--- src/rtl/mpy_pkg.sv ---
// Shared constants for the multiplier result path: operand/product widths and
// serializer FSM state encodings.
package mpy_pkg;

    localparam int MPY_W  = 32;
    localparam int PROD_W = 64;

    localparam logic [1:0] ST_IDLE = 2'd0;
    localparam logic [1:0] ST_LO   = 2'd1;
    localparam logic [1:0] ST_HI   = 2'd2;

endpackage

--- src/rtl/mpy_result_serializer_if.sv ---
// Product-in / word-out bus of the result serializer.
// Handshake: a word transfers on a rising CLK edge where word_valid=1 and
// word_ready=1; while word_valid=1 and word_ready=0 the serializer holds
// word_out, word_last and word_valid stable. prod_valid is a one-cycle strobe
// with no back-pressure.
interface mpy_result_serializer_if #(parameter int CNT_W = 16);
    import mpy_pkg::*;

    logic [PROD_W-1:0] prod_in;
    logic              prod_valid;
    logic [MPY_W-1:0]  word_out;
    logic              word_valid;
    logic              word_ready;
    logic              word_last;
    logic              fifo_full;
    logic              overflow;
    logic [CNT_W-1:0]  results_done;

    modport master (
        output prod_in, prod_valid, word_ready,
        input  word_out, word_valid, word_last, fifo_full, overflow, results_done
    );

    modport slave (
        input  prod_in, prod_valid, word_ready,
        output word_out, word_valid, word_last, fifo_full, overflow, results_done
    );

endinterface

--- src/rtl/mpy_prod_fifo.sv ---
// Circular DEPTH x PROD_W product FIFO. The caller only asserts push when there
// is room (or a pop shares the edge) and only asserts pop when occupancy > 0.
module mpy_prod_fifo
    import mpy_pkg::*;
#(
    parameter int DEPTH = 4
) (
    input  logic                    CLK,
    input  logic                    reset,
    input  logic                    push_i,
    input  logic                    pop_i,
    input  logic [PROD_W-1:0]       din_i,
    output logic [PROD_W-1:0]       head_o,
    output logic [$clog2(DEPTH):0]  occ_o,
    output logic                    full_o
);

    localparam int AW = $clog2(DEPTH);
    localparam logic [AW:0] FULL_CNT = (AW+1)'(DEPTH);

    logic [PROD_W-1:0] mem_q [DEPTH];
    logic [AW-1:0]     wr_ptr_q;
    logic [AW-1:0]     rd_ptr_q;
    logic [AW:0]       occ_q;

    always_ff @(posedge CLK) begin
        if (push_i) begin
            mem_q[wr_ptr_q] <= din_i;
        end
    end

    // Pointers are exactly log2(DEPTH) bits, so they wrap modulo DEPTH for free.
    always_ff @(posedge CLK or posedge reset) begin
        if (reset) begin
            wr_ptr_q <= '0;
            rd_ptr_q <= '0;
            occ_q    <= '0;
        end else begin
            if (push_i) begin
                wr_ptr_q <= wr_ptr_q + AW'(1);
            end
            if (pop_i) begin
                rd_ptr_q <= rd_ptr_q + AW'(1);
            end
            if (push_i && !pop_i) begin
                occ_q <= occ_q + (AW+1)'(1);
            end else if (pop_i && !push_i) begin
                occ_q <= occ_q - (AW+1)'(1);
            end
        end
    end

    assign head_o = mem_q[rd_ptr_q];
    assign occ_o  = occ_q;
    assign full_o = (occ_q == FULL_CNT);

endmodule

--- src/rtl/mpy_result_serializer.sv ---
// Buffers 64-bit products from the Booth multiplier and serializes each one as
// a low then high 32-bit word; tracks dropped products and completed results.
module mpy_result_serializer
    import mpy_pkg::*;
#(
    parameter int DEPTH = 4,
    parameter int CNT_W = 16
) (
    input  logic                       CLK,
    input  logic                       reset,
    mpy_result_serializer_if.slave     bus,
    output logic [1:0]                 dbg_state_o
);

    logic [1:0]             state_q, state_d;
    logic [PROD_W-1:0]      hold_q, hold_d;
    logic [MPY_W-1:0]       word_q, word_d;
    logic                   valid_q, valid_d;
    logic                   last_q, last_d;
    logic                   ovf_q, ovf_d;
    logic [CNT_W-1:0]       done_q, done_d;

    logic [PROD_W-1:0]      head;
    logic [$clog2(DEPTH):0] occ;
    logic                   full;
    logic                   not_empty;
    logic                   pop;
    logic                   push;

    assign not_empty = (occ != '0);

    // A full FIFO still accepts a product when the FSM pops on the same edge.
    assign push  = bus.prod_valid && (!full || pop);
    assign ovf_d = ovf_q || (bus.prod_valid && full && !pop);

    mpy_prod_fifo #(.DEPTH(DEPTH)) u_fifo (
        .CLK    (CLK),
        .reset  (reset),
        .push_i (push),
        .pop_i  (pop),
        .din_i  (bus.prod_in),
        .head_o (head),
        .occ_o  (occ),
        .full_o (full)
    );

    always_comb begin
        state_d = state_q;
        hold_d  = hold_q;
        word_d  = word_q;
        valid_d = valid_q;
        last_d  = last_q;
        done_d  = done_q;
        pop     = 1'b0;
        case (state_q)
            ST_IDLE: begin
                if (not_empty) begin
                    pop     = 1'b1;
                    hold_d  = head;
                    state_d = ST_LO;
                    word_d  = head[MPY_W-1:0];
                    valid_d = 1'b1;
                    last_d  = 1'b0;
                end
            end
            ST_LO: begin
                if (bus.word_ready) begin
                    state_d = ST_HI;
                    word_d  = hold_q[PROD_W-1:MPY_W];
                    last_d  = 1'b1;
                end
            end
            ST_HI: begin
                if (bus.word_ready) begin
                    done_d = done_q + CNT_W'(1);
                    // Chain straight into the next product to sustain 2 cycles/result.
                    if (not_empty) begin
                        pop     = 1'b1;
                        hold_d  = head;
                        state_d = ST_LO;
                        word_d  = head[MPY_W-1:0];
                        last_d  = 1'b0;
                    end else begin
                        state_d = ST_IDLE;
                        word_d  = '0;
                        valid_d = 1'b0;
                        last_d  = 1'b0;
                    end
                end
            end
            default: begin
                state_d = ST_IDLE;
                word_d  = '0;
                valid_d = 1'b0;
                last_d  = 1'b0;
            end
        endcase
    end

    always_ff @(posedge CLK or posedge reset) begin
        if (reset) begin
            state_q <= ST_IDLE;
            hold_q  <= '0;
            word_q  <= '0;
            valid_q <= 1'b0;
            last_q  <= 1'b0;
            ovf_q   <= 1'b0;
            done_q  <= '0;
        end else begin
            state_q <= state_d;
            hold_q  <= hold_d;
            word_q  <= word_d;
            valid_q <= valid_d;
            last_q  <= last_d;
            ovf_q   <= ovf_d;
            done_q  <= done_d;
        end
    end

    assign bus.word_out     = word_q;
    assign bus.word_valid   = valid_q;
    assign bus.word_last    = last_q;
    assign bus.fifo_full    = full;
    assign bus.overflow     = ovf_q;
    assign bus.results_done = done_q;
    assign dbg_state_o      = state_q;

endmodule

--- src/flat_wrapper.sv ---
// flat-port wrapper written by rule: the top's interface ports become plain ports
module mpy_result_serializer_flat import mpy_pkg::*;
#(
    parameter int DEPTH = 4,
    parameter int CNT_W = 16
)
  (CLK, reset, dbg_state_o, bus_prod_in, bus_prod_valid, bus_word_ready, bus_word_out, bus_word_valid, bus_word_last, bus_fifo_full, bus_overflow, bus_results_done);
  mpy_result_serializer_if #(.CNT_W(CNT_W)) bus_i ();
  input  logic CLK;
  input  logic reset;
  output logic [1:0] dbg_state_o;
  input wire logic [$bits(bus_i.prod_in)-1:0] bus_prod_in;
  input wire logic [$bits(bus_i.prod_valid)-1:0] bus_prod_valid;
  input wire logic [$bits(bus_i.word_ready)-1:0] bus_word_ready;
  output wire logic [$bits(bus_i.word_out)-1:0] bus_word_out;
  output wire logic [$bits(bus_i.word_valid)-1:0] bus_word_valid;
  output wire logic [$bits(bus_i.word_last)-1:0] bus_word_last;
  output wire logic [$bits(bus_i.fifo_full)-1:0] bus_fifo_full;
  output wire logic [$bits(bus_i.overflow)-1:0] bus_overflow;
  output wire logic [$bits(bus_i.results_done)-1:0] bus_results_done;
  assign bus_i.prod_in = bus_prod_in;
  assign bus_i.prod_valid = bus_prod_valid;
  assign bus_i.word_ready = bus_word_ready;
  assign bus_word_out = bus_i.word_out;
  assign bus_word_valid = bus_i.word_valid;
  assign bus_word_last = bus_i.word_last;
  assign bus_fifo_full = bus_i.fifo_full;
  assign bus_overflow = bus_i.overflow;
  assign bus_results_done = bus_i.results_done;
  mpy_result_serializer #(.DEPTH(DEPTH), .CNT_W(CNT_W)) u_core (.CLK(CLK), .reset(reset), .bus(bus_i), .dbg_state_o(dbg_state_o));
endmodule
--- config.mk ---
export PLATFORM = ihp-sg13g2
export DESIGN_NAME = mpy_result_serializer_flat
export DESIGN_NICKNAME = d
export VERILOG_FILES = /design/src/rtl/mpy_pkg.sv /design/src/rtl/mpy_result_serializer_if.sv /design/src/rtl/mpy_prod_fifo.sv /design/src/rtl/mpy_result_serializer.sv /design/src/flat_wrapper.sv
export SDC_FILE = /design/constraint.sdc
export NUM_CORES = 1
export LEC_CHECK = 0
export BUFFER_PORTS_ARGS = -buffer_cell sg13g2_buf_2
export CORE_ASPECT_RATIO = 0.7
export CORE_MARGIN = 24
export CORE_UTILIZATION = 63
export DETAILED_ROUTE_END_ITERATION = 10
export MAX_ROUTING_LAYER = Metal4
export PLACE_DENSITY_LB_ADDON = 0.15
export SLEW_MARGIN = 15
export SYNTH_ARGS = -nofsm -noshare
export SYNTH_HDL_FRONTEND = slang
export SYNTH_SLANG_ARGS = --single-unit
export TNS_END_PERCENT = 50
--- constraint.sdc ---
create_clock -name CLK -period 3.63 [get_ports CLK]
set_input_delay 0.9075 -clock CLK [delete_from_list [all_inputs] [get_ports CLK]]
set_output_delay 0.9075 -clock CLK [all_outputs]
set_load 0.05 [all_outputs]
==> results.toml, run 1 <==
[clock_tree]
cts_hold_buf = 0
cts_tree = "done"
insertion_delay_ns = 0.33
clk_path_buf_depth = 3
cts_root_buffer = "buf_8"
h-tree-depth = 3
postCtsSetupBuffers = 0
clock_sinks = 347
cts_buffers = 53
cts-resized-gates = 0
clk_pin_slew_worst_paths_ns = 0.03

[yosys]
ys_ff_latch = 347
seq_area_frac_synth = 0.620
avgSynthCellArea_um2 = 28.6
synth_comb_area_leader = "multiplexers"
synth_area_leaders = "dfrbpq_1 (62%), mux2_1 (19%), mux4_1 (8.9%)"
yosysWarnings = 1
netlist_area_mm2 = 0.0274
synth_compound_area_frac = 0.0167
ys_types = 33
yosysTopAreaCell = "dfrbpq_1"
muxShareOfSynthArea = 0.279
synth-simple-area-share = 0.0360
synth_xor_xnor_area_share = 0.0106
synthCells = 958
synth_top_area_frac = 0.620

[placement]
hpwlAfterDp_mm = 35.1
place_inst = 1364
dpl_cell_area_mm2 = 0.0301
portBuffers = 121
place_ws_ns = 1.01
routabilityCongestion = 0.604

[power_and_ir_drop]
p_leak_nw = 882
ir_drop_v = 0.00530
powerDensity_mw_per_mm2 = 487

[final_layout]
drive_above_1_share = 0.132
final_nets = 1487
regArea_mm2 = 0.0170
nFillCells = 1519
multi_input_area_mm2 = 0.00940
final_cell_count_no_fill = 1422
area_delta_synth_final_pct = 18.6
antenna_cells_inserted = 0
fin_area_mm2 = 0.0326

[routing]
wl_per_cell_um = 32.2
drc = 0
drtIter0Drc = 295
final_antenna_net_count = 0
wl_mm = 45.8
vias_per_cell = 5.94
wl_metal3_mm = 22.1
wl_metal2_mm = 23.3
via_count = 8450
drtPass1Iterations = 4
wl_metal4_um = 349

[min_path]
hold_class = "reg2reg"

[sta]
slew_headroom = 0.786
period_share = 0.631
finalWorstSetupSlack_ns = 1.34
fin_tns_setup_ns = 0
hold_slack_ns = 0.283
hold_viol_final = 0
fanout_violations = 0
setup_viol = 0
max_freq_ghz = 0.437
worst_clock_skew_ns = 0.00950
finalMaxSlewViolations = 0
grt_setup_unrepaired = "false"
worst-slew-pin-transition_ns = 0.538
fin_crit_ns = 2.29

[critical_path]
arrival_ns = 2.48
cp-start-kind = "input port"
critPathMaxFanout = 8
cp-end-kind = "flop"
cp_slowest_stage_delay_ns = 0.33
crit_top_cell = "buf_1"
worstPathRequired_ns = 3.82
crit_chain = "buf_2 -> nor2b_2 -> or2_2 -> a21o_1 -> nand3b_1 -> buf_1 -> buf_1 -> mux2_1"
cp_slowest_cell = "buf_1"
crit_type = "in2reg"

[floorplan]
coreArea_mm2 = 0.0424
num_rows = 45
dieArea_mm2 = 0.0662
ios = 122
die_h_um = 223
start_util = 0.648
n_tap_cell = 0
die_w_um = 297

[run]
drv_cap = 0

[global_route]
grt_first_pass_wirelength_mm = 70.3
grt_pass1_vias = 9684
grt_max_degree = 9
grt.total_usage = 0.126
antenna_found_initial = 0
grt-ovfl-total = 0

[outcome]
run_status = "complete, no violations"
## cells by family after synthesis
family,Yosys count
AO/OA/AOI/OAI,43
XOR/XNOR,20
buffers and inverters,77
flip-flops,347
multiplexers,352
other,1
AND/OR/NAND/NOR,118
## metal layers
| layer | up-vias | global-route usage | share of wire |
|---|---|---|---|
| Metal2 | 3887 | 0.207 | 0.51 |
| Metal4 | 0 | 0 | 0.0076 |
| Metal3 | 59 | 0.159 | 0.48 |
| Metal1 | 4504 | - | - |
| Metal5 | - | - | 0 |
## worst paths after layout
path                                                  start                             endpoint  slack, ns  cells past startpoint
max                                          bus_word_ready  u_core.u_fifo.mem_q[0][0]$_DFFE_PP_       1.34                      8
min                           u_core.hold_q[53]$_DFFE_PP0P_  u_core.bus.word_out[21]$_DFFE_PP0P_       0.28                      2
max reg2reg                u_core.bus.word_last$_DFFE_PP0P_  u_core.u_fifo.mem_q[0][0]$_DFFE_PP_       1.72                      7
min reg2reg                   u_core.hold_q[53]$_DFFE_PP0P_  u_core.bus.word_out[21]$_DFFE_PP0P_       0.28                      2
max in group asynchronous                             reset   u_core.bus.word_out[9]$_DFFE_PP0P_       1.95                      5
min in group asynchronous                             reset        u_core.hold_q[61]$_DFFE_PP0P_       0.93                      2
## Yosys cell counts, drive strengths merged
library cell,instances
xor2,5
mux4,64
nand3,8
and4,1
nor4,1
xnor2,15
and3,1
nand4,1
nor2,7
mux2,288
or2,3
dfrbpq,347
and2,2
nor3,9
o21ai,4
nand2b,8
nand2,71
a21oi,4
buf,67
inv,10
a221oi,1
a22oi,33
nand3b,4
nor2b,2
tiehi,1
a21o,1
## cell type report
| class | instances | area share |
|---|---|---|
| Sequential cell | 347 | 0.522 |
| Multi-Input combinational cell | 533 | 0.289 |
| Clock buffer | 58 | 0.0748 |
| Tie cell | 256 | 0.0571 |
| Timing Repair Buffer | 218 | 0.0555 |
| Inverter | 10 | 0.00167 |
## state kept, by name, summed over array words and instances, names as in the netlist
register,count
u_core.u_fifo.mem_q,256
u_core.bus.word_out,32
u_core.hold_q,32
u_core.bus.results_done,16
u_core.u_fifo.occ_o,3
u_core.u_fifo.rd_ptr_q,2
u_core.u_fifo.wr_ptr_q,2
u_core.bus.overflow,1
u_core.bus.word_last,1
u_core.bus.word_valid,1
u_core.dbg_state_o,1
## through the flow
stage                     utilization  power (mW)
final                           0.768        15.8
after global routing            0.768        16.5
after CTS                       0.768        15.9
after detailed placement        0.711        12.7
after global placement          0.711        12.6
after floorplan                     -        11.7
## power breakdown
group / internal (mW) / total [mW] / switching (mW)
combinational: 2.38 / 4.18 / 1.80
sequential: 7.76 / 8.45 / 0.691
clock: 2.13 / 3.22 / 1.09
total: 12.3 / 15.8 / 3.58
## critical path: cells and delay by family
kind                   cells  cell delay (ns)
and+or+nand+nor            3             0.43
muxes                      1             0.23
AOI/OAI and AO/OA          1             0.21
buffers and inverters      3             0.70
## cell usage in the layout, fill, tap and decap left out, types with 7 or more instances in the layout
cell type	synthesis	routed
a22oi_1	33	33
buf_1	26	94
buf_16	1	49
buf_2	10	124
buf_8	24	9
dfrbpq_1	347	347
inv_1	10	10
mux2_1	288	288
mux4_1	64	64
nand2_1	71	71
nand2b_1	8	8
nand3_1	8	8
nor2_1	7	7
nor3_1	7	7
tiehi	1	256
xnor2_1	15	15
Power figures use the tool's default switching activity.
==> run 2: changes to the inputs <==
--- a/config.mk
+++ b/config.mk
@@ -5,10 +5,11 @@
 export SDC_FILE = /design/constraint.sdc
 export NUM_CORES = 1
 export LEC_CHECK = 0
+export ABC_AREA = 1
 export BUFFER_PORTS_ARGS = -buffer_cell sg13g2_buf_2
 export CORE_ASPECT_RATIO = 0.7
 export CORE_MARGIN = 24
-export CORE_UTILIZATION = 63
+export CORE_UTILIZATION = 59
 export DETAILED_ROUTE_END_ITERATION = 10
 export MAX_ROUTING_LAYER = Metal4
 export PLACE_DENSITY_LB_ADDON = 0.15
==> constraint.sdc (replaced) <==
create_clock -name CLK -period 2.2 [get_ports CLK]
set_input_delay 0.55 -clock CLK [delete_from_list [all_inputs] [get_ports CLK]]
set_output_delay 0.55 -clock CLK [all_outputs]
set_load 0.05 [all_outputs]
==> run 2 against run 1 <==
  * Design area up 4.6%
  * Global-route usage rose by 0.72 points
  * Sequential power grew 60%
  * Total power is 60% higher
  * Flip-flop and latch count is the same
  * Setup slack lost 0.91 ns
  * Final cell count rose by 53%
  * Die area grew 7.6%
  * Critical path depth is 4 higher
  * Combinational power grew 58%
==> results.toml, run 2 <==
[yosys]
synthCells = 1657
netlist_area_mm2 = 0.0281
ys_ff_latch = 347
synth_top_area_frac = 0.605
synth_area_leaders = "dfrbpq_1 (60%), o21ai_1 (14%), nand2_1 (8.0%)"
synth_commonest_cells = "o21ai_1 (420), dfrbpq_1 (347), nand2_1 (308), inv_1 (181), a21oi_1 (99)"
ys_types = 25
synth.most_common_cell = "o21ai_1"
avgSynthCellArea_um2 = 17.0
synthFlopType = "dfrbpq_1"
seq_area_frac_synth = 0.605
yosysTopAreaCell = "dfrbpq_1"
yosysWarnings = 1

[routing]
drc = 0
vias_per_cell = 5.73
drtIter0Drc = 631
drtPass1Iterations = 5
final_antenna_net_count = 0
via_count = 12500
wl_mm = 53.2
wl_per_cell_um = 24.4

[critical_path]
crit_start = "bus_word_ready"
crit_type = "in2reg"
critPathCapture = "u_core.u_fifo.mem_q[1][37]$_DFFE_PP_"
r2r_start = "u_core.u_fifo.occ_o[1]$_DFFE_PP0P_"
cp-end-kind = "flop"
crit_cells = 12
arrival_ns = 1.97
cp_slowest_cell = "nand2_1"
crit_chain = "buf_2 -> inv_1 -> a21oi_1 -> nor2b_1 -> nor2_2 -> inv_1 -> nor2_2 -> nand2_1 -> buf_2 -> buf_1 -> nand2_1 -> o21ai_1"
crit_buf_inv = 5
r2r_end = "u_core.u_fifo.mem_q[1][37]$_DFFE_PP_"
r2r_cells = 11
critPathMaxFanout = 8
rrSetupSlack_ns = 0.50
cp_slowest_stage_delay_ns = 0.31
critPathTopFamily = "simple AND/OR/NAND/NOR gates"
cp-start-kind = "input port"
worstPathRequired_ns = 2.40

[sta]
fin_crit_ns = 1.77
hold_viol_final = 0
worst-slew-pin-transition_ns = 0.665
setup_viol = 0
grt_setup_unrepaired = "false"
period_share = 0.805
fanout_violations = 0
max_freq_ghz = 0.565
finalMaxSlewViolations = 0
worst_clock_skew_ns = 0.0113
finalWorstSetupSlack_ns = 0.429
hold_slack_ns = 0.286
slew_headroom = 0.735
fin_tns_setup_ns = 0

[floorplan]
die_w_um = 309
start_util = 0.607
die_h_um = 231
ios = 122
n_tap_cell = 0
dieArea_mm2 = 0.0713
coreArea_mm2 = 0.0463
num_rows = 47

[power_and_ir_drop]
pwr-share-comb = 0.259
clkPwrFrac = 0.209
ir_drop_v = 0.0190
seq_power_share = 0.532
p_total_mw = 25.4
p_leak_nw = 987
switchingPower_mw = 7.04
powerDensity_mw_per_mm2 = 747
internal-power_mw = 18.4
switching_share = 0.277

[placement]
portBuffers = 121
dpl_cell_area_mm2 = 0.0316
hpwlAfterDp_mm = 40.9
place_inst = 2123
routabilityCongestion = 0.646
place_ws_ns = 0.156

[clock_tree]
cts_root_buffer = "buf_8"
cts_tree = "done"
cts_hold_buf = 0
clk_pin_slew_worst_paths_ns = 0.03
postCtsSetupBuffers = 0
insertion_delay_ns = 0.33
clk_path_buf_depth = 3
clock_sinks = 347
h-tree-depth = 3
cts_buffers = 53
cts-resized-gates = 0

[final_layout]
antenna_cells_inserted = 0
drive_above_1_share = 0.100
finalCoreUtilization = 0.735
top_register = "u_core.u_fifo.mem_q"
regArea_mm2 = 0.0170
final_nets = 2246
final_cell_count_no_fill = 2181
fin_area_mm2 = 0.0340
largest_reg_flops = 256
layout_commonest_cell = "o21ai_1"
area_delta_synth_final_pct = 21.1
nFillCells = 2050
mostFrequentLayoutCells = "o21ai_1 (420), dfrbpq_1 (347), nand2_1 (308)"
multi_input_area_mm2 = 0.00906

[global_route]
grt.total_usage = 0.133
antenna_found_initial = 0
grt_max_degree = 9
grt_pass1_vias = 12600
grt_first_pass_wirelength_mm = 83.4
grt-ovfl-total = 0

[min_path]
min_path_cells = 2
hold_class = "reg2reg"

[run]
drv_cap = 0

[outcome]
run_status = "complete, no violations"
[run 2: worst min-delay path by stage]
stage | start | end
after detailed placement | u_core.u_fifo.mem_q[2][36]$_DFFE_PP_ | u_core.u_fifo.mem_q[2][36]$_DFFE_PP_
after CTS | u_core.u_fifo.mem_q[2][36]$_DFFE_PP_ | u_core.u_fifo.mem_q[2][36]$_DFFE_PP_
final | u_core.u_fifo.mem_q[0][16]$_DFFE_PP_ | u_core.u_fifo.mem_q[0][16]$_DFFE_PP_
after global placement | u_core.u_fifo.mem_q[2][34]$_DFFE_PP_ | u_core.u_fifo.mem_q[2][34]$_DFFE_PP_
after floorplan | u_core.u_fifo.mem_q[0][10]$_DFFE_PP_ | u_core.u_fifo.mem_q[0][10]$_DFFE_PP_
after global routing | u_core.u_fifo.mem_q[0][16]$_DFFE_PP_ | u_core.u_fifo.mem_q[0][16]$_DFFE_PP_
[run 2: power groups by stage]
stage / clock network [mW] / logic [mW] / registers (mW)
6_report: 5.32 / 6.59 / 13.5
3_5_place_dp: 0 / 6.50 / 13.6
2_1_floorplan: 0 / 4.26 / 13.7
4_1_cts: 5.35 / 6.58 / 13.5
3_3_place_gp: 0 / 6.30 / 13.5
5_1_grt: 5.57 / 7.39 / 13.7
[run 2: logic make-up (layout without fill, tap and decap cells)]
kind of cell / count (synthesis) / count (layout) / share of synthesized area
muxes: 34 / 34 / 0.0219
DFF: 347 / 347 / 0.605
and+or+nand+nor: 406 / 406 / 0.109
buffers and inverters: 296 / 565 / 0.0729
AOI/OAI and AO/OA: 554 / 554 / 0.181
other: 1 / 256 / 0.000258
xor gates and xnor gates: 19 / 19 / 0.00981
[run 2: layout make-up]
class	instances	area share
repair buffers	326	0.0793
multi-input cells	1013	0.266
tie cells	256	0.0546
inverters	181	0.0290
flip-flops and latches	347	0.499
clock buffers	58	0.0715
[run 2: tightest hold or removal path, cell delays in order, from the launching register on]
cell and delay, ns:
dfrbpq_1 0.17, nand2_1 0.04, o21ai_1 0.04
[run 2: routing by layer]
metal   global-route usage  wire length, µm  vias to the layer above
Metal5                   -                0                        -
Metal4            0.000354             1290                        0
Metal3               0.161            24000                      288
Metal2               0.231            27900                     5670
Metal1                   -                -                     6533
==> run 3: changes to the inputs <==
--- a/config.mk
+++ b/config.mk
@@ -9,7 +9,7 @@
 export BUFFER_PORTS_ARGS = -buffer_cell sg13g2_buf_2
 export CORE_ASPECT_RATIO = 0.7
 export CORE_MARGIN = 24
-export CORE_UTILIZATION = 59
+export CORE_UTILIZATION = 53
 export DETAILED_ROUTE_END_ITERATION = 10
 export MAX_ROUTING_LAYER = Metal4
 export PLACE_DENSITY_LB_ADDON = 0.15
==> constraint.sdc (replaced) <==
create_clock -name CLK -period 1.5 [get_ports CLK]
set_input_delay 0.375 -clock CLK [delete_from_list [all_inputs] [get_ports CLK]]
set_output_delay 0.375 -clock CLK [all_outputs]
set_load 0.05 [all_outputs]
==> run 3 against run 2 <==
  * Non-clock buffer count up 15
  * Routed wire length up 1.9%
  * Sequential share of layout area down 1.1 points
  * Largest cell class unchanged
  * Largest power group unchanged
==> results.toml, run 3 (same netlist as run 2, synthesis figures left out) <==
[outcome]
run_status = "complete, no violations"

[power_and_ir_drop]
p_leak_nw = 1300
ir_drop_v = 0.0253
p_total_mw = 38.0
powerDensity_mw_per_mm2 = 1090

[routing]
vias_per_cell = 5.60
final_antenna_net_count = 0
drc = 0
wl_metal3_mm = 25.0
drtIter0Drc = 667
drtPass1Iterations = 4
wl_metal4_um = 753
wl_metal2_mm = 28.5
via_count = 12300
wl_per_cell_um = 24.7
wl_mm = 54.2

[critical_path]
arrival_ns = 1.58
r2r_end = "u_core.u_fifo.mem_q[2][61]$_DFFE_PP_"
worstPathRequired_ns = 1.69
cp-end-kind = "flop"
rrSetupSlack_ns = 0.11
critPathMaxFanout = 8
r2r_start = "u_core.u_fifo.occ_o[1]$_DFFE_PP0P_"
cp-start-kind = "flop"
r2r_cells = 11
crit_type = "reg2reg"

[min_path]
hold_class = "in2reg"
min_from = "bus_prod_valid"
hold_end = "u_core.bus.overflow$_DFF_PP0_"
min_path_cells = 2

[global_route]
grt.total_usage = 0.124
grt.metal4_usage = 0.000490
grt_max_degree = 9
grt_most_used_layer = "Metal2"
grt_use_metal2 = 0.210
antenna_found_initial = 0
grt_util_metal3 = 0.154
grt_first_pass_wirelength_mm = 84.5
grt_pass1_vias = 13000
grt-ovfl-total = 0

[floorplan]
start_util = 0.541
n_tap_cell = 0
die_w_um = 323
num_rows = 50
dieArea_mm2 = 0.0778
coreArea_mm2 = 0.0520
ios = 122
die_h_um = 241

[sta]
hold_viol_final = 0
worst_clock_skew_ns = 0.0114
setup_viol = 0
finalWorstSetupSlack_ns = 0.110
worst-slew-pin-transition_ns = 0.258
grt_setup_unrepaired = "false"
period_share = 0.927
slew_headroom = 0.897
fin_crit_ns = 1.39
finalMaxSlewViolations = 0
fanout_violations = 0
max_freq_ghz = 0.719

[final_layout]
largest_reg_flops = 256
final_nets = 2261
finalCoreUtilization = 0.670
layout_commonest_cell = "o21ai_1"
antenna_cells_inserted = 0
drive_above_1_share = 0.135
top_register = "u_core.u_fifo.mem_q"
mostFrequentLayoutCells = "o21ai_1 (420), dfrbpq_1 (345), nand2_1 (307)"
fin_area_mm2 = 0.0348
area_delta_synth_final_pct = 23.9

[clock_tree]
cts_hold_buf = 0
h-tree-depth = 3
clk_path_buf_depth = 3
clock_sinks = 347
insertion_delay_ns = 0.33
cts_tree = "done"
cts_buffers = 53
clk_pin_slew_worst_paths_ns = 0.03
cts_root_buffer = "buf_8"

[placement]
dpl_cell_area_mm2 = 0.0323
portBuffers = 121
routabilityCongestion = 0.632
hpwlAfterDp_mm = 41.7
place_ws_ns = -0.101

[run]
drv_cap = 0
## run 3: changes by cell type in the layout (fill, tap and decap cells not counted), sizes merged
cell / change
buf: +15
## run 3: how the worst max path moves through the flow
| stage | from | endpoint | slack, ns | depth (start not counted) |
|---|---|---|---|---|
| 2_1_floorplan | reset | u_core.bus.overflow$_DFF_PP0_ | 0.12 | 1 |
| 3_3_place_gp | bus_word_ready | u_core.u_fifo.mem_q[2][37]$_DFFE_PP_ | -0.06 | 12 |
| 3_5_place_dp | bus_word_ready | u_core.u_fifo.mem_q[2][37]$_DFFE_PP_ | -0.10 | 12 |
| 4_1_cts | u_core.u_fifo.occ_o[0]$_DFFE_PP0P_ | u_core.u_fifo.mem_q[2][22]$_DFFE_PP_ | 0.03 | 12 |
| 5_1_grt | u_core.u_fifo.occ_o[1]$_DFFE_PP0P_ | u_core.u_fifo.mem_q[1][3]$_DFFE_PP_ | 0.008 | 12 |
| 6_report | u_core.u_fifo.occ_o[1]$_DFFE_PP0P_ | u_core.u_fifo.mem_q[2][61]$_DFFE_PP_ | 0.11 | 11 |
## run 3: cell type report
type	instances	area, µm²
fillers	2548	17200
flip-flops and latches	347	17000
multi-input cells	1013	9070
repair buffers	341	3470
clock buffers	58	2430
tie cells	256	1860
inverters	181	989
## run 3: repair_timing
action | in CTS | in global routing
resized for setup | 3 | 10
gates cloned | 0 | 0
pin swaps | 0 | 2
setup buffers | 0 | 4
endpoints found under the setup margin | 29 | 157
## run 3: metal layers
metal   vias to the layer above  share of wire
Metal5                        -              0
Metal4                        0          0.014
Metal3                      177           0.46
Metal1                     6566              -
Metal2                     5561           0.53
## run 3: per-stage QoR
stage	hold WS (ns)	TNS, ns	cells
finish	0.262	0	2196
global placement	0.271	-0.511	2134
global route	0.218	0	2196
CTS	0.231	0	2192
floorplan	0.267	0	1912
detailed placement	0.275	-3.58	2134
## run 3: report_power, final
part           internal (mW)  switching, mW
Sequential              18.3           1.52
Combinational           4.09           6.23
Clock                   5.16           2.68
## run 3: critical path, cell delays in order (launching register included)
cell and delay, ns:
dfrbpq_1 0.22, nor2_2 0.07, and2_1 0.09, nor2b_2 0.09
nor2_2 0.08, inv_1 0.07, nor2_1 0.10, nand2_1 0.09
buf_4 0.13, buf_8 0.10, buf_2 0.11, o21ai_1 0.10
